`src/rtl/wb_pkg.sv`:
```
// Shared types for the register-file writeback arbiter: address/data words and queued LSU entries.
package wb_pkg;

  localparam int unsigned WB_AW = 5;
  localparam int unsigned WB_DW = 32;

  typedef logic [WB_AW-1:0] reg_addr_t;
  typedef logic [WB_DW-1:0] word_t;

  typedef struct packed {
    logic      valid;
    reg_addr_t a3;
    word_t     wd;
  } wb_entry_t;

  localparam reg_addr_t REG_ZERO = '0;

endpackage

```
`src/rtl/writeback_arbiter_if.sv`:
```
// ALU/LSU writeback sources, decode busy queries and the register-file write port.
interface writeback_arbiter_if #(
  parameter int unsigned AW = 5,
  parameter int unsigned DW = 32
);
  logic          alu_we;
  logic [AW-1:0] alu_a3;
  logic [DW-1:0] alu_wd;
  logic          lsu_valid;
  logic          lsu_ready;
  logic [AW-1:0] lsu_a3;
  logic [DW-1:0] lsu_wd;
  logic [AW-1:0] q_a1;
  logic [AW-1:0] q_a2;
  logic          busy1;
  logic          busy2;
  logic          WE3;
  logic [AW-1:0] A3;
  logic [DW-1:0] WD3;

  modport master (
    output alu_we, alu_a3, alu_wd, lsu_valid, lsu_a3, lsu_wd, q_a1, q_a2,
    input  lsu_ready, busy1, busy2, WE3, A3, WD3
  );

  modport slave (
    input  alu_we, alu_a3, alu_wd, lsu_valid, lsu_a3, lsu_wd, q_a1, q_a2,
    output lsu_ready, busy1, busy2, WE3, A3, WD3
  );
endinterface

```
`src/rtl/wb_entry_queue.sv`:
```
// Circular buffer of pending LSU writebacks with per-entry WAW kill and destination match.
module wb_entry_queue
  import wb_pkg::*;
#(
  parameter int unsigned DEPTH = 4
) (
  input  logic                     clk,
  input  logic                     reset,
  input  logic                     i_push,
  input  wb_entry_t                i_push_entry,
  input  logic                     i_pop,
  input  logic                     i_kill_en,
  input  reg_addr_t                i_kill_a3,
  input  reg_addr_t                i_q_a1,
  input  reg_addr_t                i_q_a2,
  output wb_entry_t                o_head,
  output logic [$clog2(DEPTH):0]   o_count,
  output logic                     o_empty,
  output logic                     o_match1,
  output logic                     o_match2
);

  localparam int unsigned PW = $clog2(DEPTH);

  wb_entry_t       r_mem [DEPTH];
  logic [PW-1:0]   r_wptr;
  logic [PW-1:0]   r_rptr;
  logic [PW:0]     r_count;

  // Popped slots drop their valid bit so only stored entries ever report a match.
  always_ff @(posedge clk) begin
    if (reset) begin
      r_wptr  <= '0;
      r_rptr  <= '0;
      r_count <= '0;
      for (int i = 0; i < int'(DEPTH); i++) begin
        r_mem[i].valid <= 1'b0;
      end
    end else begin
      for (int i = 0; i < int'(DEPTH); i++) begin
        if (i_kill_en && (r_mem[i].a3 == i_kill_a3)) begin
          r_mem[i].valid <= 1'b0;
        end
      end
      if (i_pop) begin
        r_mem[r_rptr].valid <= 1'b0;
        r_rptr              <= r_rptr + 1'b1;
      end
      if (i_push) begin
        r_mem[r_wptr] <= i_push_entry;
        r_wptr        <= r_wptr + 1'b1;
      end
      case ({i_push, i_pop})
        2'b10:   r_count <= r_count + 1'b1;
        2'b01:   r_count <= r_count - 1'b1;
        default: r_count <= r_count;
      endcase
    end
  end

  always_comb begin
    o_match1 = 1'b0;
    o_match2 = 1'b0;
    for (int i = 0; i < int'(DEPTH); i++) begin
      if (r_mem[i].valid && (r_mem[i].a3 == i_q_a1) && (i_q_a1 != REG_ZERO)) o_match1 = 1'b1;
      if (r_mem[i].valid && (r_mem[i].a3 == i_q_a2) && (i_q_a2 != REG_ZERO)) o_match2 = 1'b1;
    end
  end

  assign o_head  = r_mem[r_rptr];
  assign o_count = r_count;
  assign o_empty = (r_count == '0);

endmodule

```
`src/rtl/writeback_arbiter.sv`:
```
// Register-file write-port arbiter: ALU has priority, LSU results queue and drain on free cycles.
// Optional macro WB_BYPASS_EN lets an LSU result write straight through when the queue is empty.
module writeback_arbiter
  import wb_pkg::*;
#(
  parameter int unsigned DEPTH = 4,
  parameter int unsigned AW    = WB_AW,
  parameter int unsigned DW    = WB_DW
) (
  input logic                clk,
  input logic                reset,
  writeback_arbiter_if.slave bus
);

  localparam int unsigned PW = $clog2(DEPTH);
  localparam logic [PW:0] DEPTH_CNT = DEPTH[PW:0];

  if ((AW != WB_AW) || (DW != WB_DW)) begin : g_width_check
    $error("writeback_arbiter: AW/DW must match wb_pkg widths");
  end
  if ((DEPTH < 2) || ((DEPTH & (DEPTH - 1)) != 0)) begin : g_depth_check
    $error("writeback_arbiter: DEPTH must be a power of two >= 2");
  end

  logic        w_alu_wr;
  logic        w_lsu_fire;
  logic        w_bypass;
  logic        w_push;
  logic        w_pop;
  wb_entry_t   w_push_entry;
  wb_entry_t   w_head;
  logic [PW:0] w_count;
  logic        w_empty;
  logic        w_match1;
  logic        w_match2;

  // An ALU write to r0 is no write at all, so the port stays free for the queue.
  assign w_alu_wr      = bus.alu_we && (bus.alu_a3 != REG_ZERO);
  assign bus.lsu_ready = !reset && (w_count < DEPTH_CNT);
  assign w_lsu_fire    = bus.lsu_valid && bus.lsu_ready;

`ifdef WB_BYPASS_EN
  assign w_bypass = w_lsu_fire && w_empty && !w_alu_wr && (bus.lsu_a3 != REG_ZERO);
`else
  assign w_bypass = 1'b0;
`endif

  assign w_push = w_lsu_fire && (bus.lsu_a3 != REG_ZERO) && !w_bypass;
  assign w_pop  = !reset && !w_alu_wr && !w_empty;

  // A same-cycle ALU write to the same register is younger, so the incoming entry arrives dead.
  always_comb begin
    w_push_entry       = '0;
    w_push_entry.valid = !(w_alu_wr && (bus.lsu_a3 == bus.alu_a3));
    w_push_entry.a3    = bus.lsu_a3;
    w_push_entry.wd    = bus.lsu_wd;
  end

  wb_entry_queue #(
    .DEPTH (DEPTH)
  ) u_queue (
    .clk          (clk),
    .reset        (reset),
    .i_push       (w_push),
    .i_push_entry (w_push_entry),
    .i_pop        (w_pop),
    .i_kill_en    (w_alu_wr),
    .i_kill_a3    (bus.alu_a3),
    .i_q_a1       (bus.q_a1),
    .i_q_a2       (bus.q_a2),
    .o_head       (w_head),
    .o_count      (w_count),
    .o_empty      (w_empty),
    .o_match1     (w_match1),
    .o_match2     (w_match2)
  );

  always_comb begin
    bus.WE3 = 1'b0;
    bus.A3  = '0;
    bus.WD3 = '0;
    if (w_alu_wr) begin
      bus.WE3 = 1'b1;
      bus.A3  = bus.alu_a3;
      bus.WD3 = bus.alu_wd;
    end else if (w_bypass) begin
      bus.WE3 = 1'b1;
      bus.A3  = bus.lsu_a3;
      bus.WD3 = bus.lsu_wd;
    end else if (w_pop) begin
      // Killed entries still consume their pop slot, with the write suppressed.
      bus.WE3 = w_head.valid;
      bus.A3  = w_head.a3;
      bus.WD3 = w_head.wd;
    end
  end

  assign bus.busy1 = w_match1;
  assign bus.busy2 = w_match2;

endmodule

```
`src/flat_wrapper.sv`:
```
// flat-port wrapper written by rule: the top's interface ports become plain ports
module writeback_arbiter_flat import wb_pkg::*;
#(
  parameter int unsigned DEPTH = 4,
  parameter int unsigned AW    = WB_AW,
  parameter int unsigned DW    = WB_DW
)
  (clk, reset, bus_alu_we, bus_alu_a3, bus_alu_wd, bus_lsu_valid, bus_lsu_a3, bus_lsu_wd, bus_q_a1, bus_q_a2, bus_lsu_ready, bus_busy1, bus_busy2, bus_WE3, bus_A3, bus_WD3);
  writeback_arbiter_if #(.AW(AW), .DW(DW)) bus_i ();
  input logic clk;
  input logic reset;
  input wire logic [$bits(bus_i.alu_we)-1:0] bus_alu_we;
  input wire logic [$bits(bus_i.alu_a3)-1:0] bus_alu_a3;
  input wire logic [$bits(bus_i.alu_wd)-1:0] bus_alu_wd;
  input wire logic [$bits(bus_i.lsu_valid)-1:0] bus_lsu_valid;
  input wire logic [$bits(bus_i.lsu_a3)-1:0] bus_lsu_a3;
  input wire logic [$bits(bus_i.lsu_wd)-1:0] bus_lsu_wd;
  input wire logic [$bits(bus_i.q_a1)-1:0] bus_q_a1;
  input wire logic [$bits(bus_i.q_a2)-1:0] bus_q_a2;
  output wire logic [$bits(bus_i.lsu_ready)-1:0] bus_lsu_ready;
  output wire logic [$bits(bus_i.busy1)-1:0] bus_busy1;
  output wire logic [$bits(bus_i.busy2)-1:0] bus_busy2;
  output wire logic [$bits(bus_i.WE3)-1:0] bus_WE3;
  output wire logic [$bits(bus_i.A3)-1:0] bus_A3;
  output wire logic [$bits(bus_i.WD3)-1:0] bus_WD3;
  assign bus_i.alu_we = bus_alu_we;
  assign bus_i.alu_a3 = bus_alu_a3;
  assign bus_i.alu_wd = bus_alu_wd;
  assign bus_i.lsu_valid = bus_lsu_valid;
  assign bus_i.lsu_a3 = bus_lsu_a3;
  assign bus_i.lsu_wd = bus_lsu_wd;
  assign bus_i.q_a1 = bus_q_a1;
  assign bus_i.q_a2 = bus_q_a2;
  assign bus_lsu_ready = bus_i.lsu_ready;
  assign bus_busy1 = bus_i.busy1;
  assign bus_busy2 = bus_i.busy2;
  assign bus_WE3 = bus_i.WE3;
  assign bus_A3 = bus_i.A3;
  assign bus_WD3 = bus_i.WD3;
  writeback_arbiter #(.DEPTH(DEPTH), .AW(AW), .DW(DW)) u_core (.clk(clk), .reset(reset), .bus(bus_i));
endmodule
```
`config.mk`:
```
export PLATFORM = ihp-sg13g2
export DESIGN_NAME = writeback_arbiter_flat
export DESIGN_NICKNAME = d
export VERILOG_FILES = /design/src/rtl/wb_pkg.sv /design/src/rtl/writeback_arbiter_if.sv /design/src/rtl/wb_entry_queue.sv /design/src/rtl/writeback_arbiter.sv /design/src/flat_wrapper.sv
export SDC_FILE = /design/constraint.sdc
export NUM_CORES = 1
export LEC_CHECK = 0
export ABC_CLOCK_PERIOD_IN_PS = 1600
export BUFFER_PORTS_ARGS = -buffer_cell sg13g2_buf_4
export CORE_AREA = 20 20 186 189
export DETAILED_ROUTE_END_ITERATION = 6
export DIE_AREA = 0 0 206 209
export PLACE_DENSITY = 0.81
export REMOVE_ABC_BUFFERS = 1
export SLEW_MARGIN = 25
export SYNTH_ARGS = -nofsm -noshare
export SYNTH_HDL_FRONTEND = slang
export SYNTH_SLANG_ARGS = --single-unit
```
`constraint.sdc`:
```
create_clock -name clk -period 1.6 [get_ports clk]
set_input_delay 0.24 -clock clk [delete_from_list [all_inputs] [get_ports clk]]
set_output_delay 0.24 -clock clk [all_outputs]
set_load 0.1 [all_outputs]
```
==> impl_metrics.yaml <==
run_status:
  run_status: "complete, but fails checks"
  failing_checks: "fanout limit, setup timing"
routing:
  routedWlPerCell_um: 31.4
  detailedRoute.firstIterationViolations: 275
  remaining_drc_errors: 0
  route.vias.total: 5930
  first_pass_iters: 4
  routed_via_density: 5.90
  drt-total-wl_um: 31600
  ant_nets: 0
yosys:
  yosys_warnings: 1
  mean_syn_cell_area_sq_um: 23.4
  syn-cell-area_sq_um: 15600
  synth.distinct_cells: 32
  share_of_the_synthesized_area_in_compound_gates_ao_oa_aoi_oai_pct: 3.73
  synth_simple_gate_area_share_pct: 4.83
  synth_seq_cells: 161
  main_combinational_cell_family_by_area_after_synthesis: "multiplexers"
  synth.mux.area_fraction_pct: 26.7
  xor_xnor_portion_of_the_synthesized_cell_area_pct: 6.32
  postSynthCellCount: 669
  synth_seq_area_share_pct: 50.5
timing:
  period_utilization_pct: 101
  report.final.hold_viol_count: 0
  maxClockFrequency_ghz: 0.619
  finalClockSkew_ns: 0.00574
  period_minus_slack_ns: 1.62
  drv_fanout: 1
  grt_setup_unrepaired: "true"
  worst_slew_margin_rel_pct: 90.1
  final_setup_slack_of_the_worst_path_ns: -0.0152
  finalSetupViolations: 5
  worst-slew-pin-transition_ns: 0.249
  final-max-slew-violation-count: 0
placed_design:
  dpl.cell_count: 945
  place_congestion: 0.574
  placedInstanceArea_sq_um: 18400
  port_buffers: 128
  place_hpwl_um: 23400
clock_network:
  clock-sinks: 161
  cts.clk_slew.worst_paths_ns: 0.03
  clock_tree_from_tritoncts: "done"
  cts_hold_buf: 0
  h-tree-depth: 5
  tritoncts.num_buffers: 49
  clock_latency_ns: 0.37
  clock_tree.buffer_depth: 3
  cts_root_buf: "buf_8"
global_route:
  via_count_of_the_first_global_routing_pass: 6538
  global_route_wire_length_before_repair_um: 48200
  grt_util_all_layers_pct: 9.82
  initial_antenna_violation_count: 0
  grt_max_degree: 17
  grt-ovfl-total: 0
final_layout:
  syn2layout_area_growth_pct: 32.6
  num-fill-cells: 1069
  final_cell_count_no_fill: 1005
  finalNetCount: 1094
  layout.cells.most_common_list: "tiehi (161), mux2_1 (150), dfrbpq_1 (139)"
  multi_input_comb_area_sq_um: 6540
  mostFrequentLayoutCell: "tiehi"
  final_cell_area_sq_um: 20700
  post_route_cells_drive_above_1_share_pct: 26.2
  final_util_pct: 75.2
  n_antenna_cell: 0
  seqCellArea_sq_um: 7930
floorplan:
  die_area_sq_um: 43100
  core-area_sq_um: 27500
  rows: 44
  num_io_pins: 129
  initial_core_util_pct: 56.7
  horizontal_die_dimension_um: 206
  floorplan.die.height_um: 209
  floorplan.tapcells: 0
critical_path:
  worstSetupEndpointType: "output pin"
  cp_data_arrival_time_ns: 1.38
  start_kind: "flop"
  cp.required_ns: 1.36
  path_class: "flop to output pin"
  cp_max_fo: 8
run:
  cap_violations: 0
power_and_ir_drop:
  cellLeakagePower_nw: 624
  post-layout-total-power_mw: 13.7
  p_per_area_nw_per_um2: 663
  worst_ir_drop_vdd_v: 0.00853
worst_hold_path:
  hp-class: "input pin to flop"
## power by group
part | switching, mW | total (mW) | internal, mW
Clock | 1.32 | 4.28 | 2.96
Sequential | 0.452 | 7.09 | 6.64
Combinational | 1.01 | 2.36 | 1.35
Total | 2.78 | 13.7 | 11.0
## final timing paths
path | from | end | slack, ns | cells after the start
max | u_core.u_queue.o_count[2] | bus_WD3[2] | -0.02 | 7
min | bus_lsu_wd[9] | u_core.u_queue.r_mem[2][9] | 0.07 | 2
max reg2reg | u_core.u_queue.o_count[2] | u_core.u_queue.r_mem[0][13] | 0.12 | 7
min reg2reg | u_core.u_queue.r_mem[1][5] | u_core.u_queue.r_mem[1][5] | 0.31 | 1
## sequential cells by signal, summed over array words and instances (netlist names), named ones only
register                flops
u_core.u_queue.r_wptr       2
u_core.u_queue.r_rptr       2
u_core.u_queue.r_mem      152
u_core.u_queue.o_count      3
## Yosys cell counts
| cell | n | area share [%] |
|---|---|---|
| a21o_1 | 5 | 0.41 |
| a21oi_1 | 5 | 0.29 |
| a221oi_1 | 2 | 0.19 |
| a22oi_1 | 36 | 2.5 |
| and2_1 | 3 | 0.17 |
| and3_1 | 1 | 0.081 |
| buf_1 | 37 | 1.7 |
| buf_16 | 1 | 0.29 |
| buf_2 | 20 | 1.2 |
| buf_4 | 5 | 0.46 |
| buf_8 | 18 | 2.7 |
| dfrbpq_1 | 161 | 50 |
| inv_1 | 45 | 1.6 |
| mux2_1 | 150 | 17 |
| mux4_1 | 38 | 9.3 |
| nand2_1 | 5 | 0.23 |
| nand2b_1 | 2 | 0.12 |
| nand3_1 | 12 | 0.70 |
| nand3b_1 | 1 | 0.081 |
| nand4_1 | 13 | 0.91 |
| nor2_1 | 6 | 0.28 |
| nor2_2 | 1 | 0.070 |
| nor2b_2 | 1 | 0.081 |
| nor3_1 | 7 | 0.41 |
| nor4_1 | 11 | 0.77 |
| nor4_2 | 5 | 0.70 |
| o21ai_1 | 6 | 0.35 |
| or2_1 | 1 | 0.058 |
| or4_1 | 2 | 0.19 |
| tiehi | 1 | 0.046 |
| xnor2_1 | 21 | 2.0 |
| xor2_1 | 47 | 4.4 |
## layer usage
layer,vias to the layer above,track usage [%],wire (um)
Metal4,4,0.235,744
Metal5,-,0,63
Metal3,106,15.8,14000
Metal2,2755,24.1,16800
Metal1,3065,-,-
## cell families (layout without fill, tap and decap cells)
family / count (synthesis) / count (layout)
mux: 188 / 188
flops: 161 / 161
buf+inv: 126 / 302
simple gates: 71 / 71
xor+xnor: 68 / 68
compound gates: 54 / 54
other cells: 1 / 161
## final cells by class
class / count / share of cell area (%)
sequential: 161 / 38.3
multi-input combinational: 381 / 31.6
timing repair buffer: 207 / 16.0
clock buffer: 49 / 7.26
tie: 161 / 5.64
inverter: 45 / 1.23
clock inverter: 1 / 0.0263
## worst max-delay path, stage by stage, from the launching register on
cell and delay, ns:
dfrbpq_2 0.19, nor2_2 0.05, a221oi_1 0.20, buf_4 0.21
buf_8 0.11, a22oi_1 0.06, inv_1 0.07, buf_8 0.12
## stage by stage
stage | hold WS, ns | TNS (ns) | setup slack (ns)
after CTS | 0.0515 | -0.861 | -0.0576
after floorplan | 0.293 | -196.83 | -1.07
after global placement | 0.308 | 0 | 0.0297
after detailed placement | 0.310 | 0 | 0.0139
after global routing | 0.0430 | -2.75 | -0.107
final | 0.0746 | -0.0447 | -0.0152
## timing repair
action / 4_1_cts / 5_1_grt
resized for setup: 57 / 42
pin swaps: 1 / 27
endpoints found under the setup margin: 40 / 40
setup buffers: 6 / 4
No activity file was read; power rests on OpenSTA's default activity.
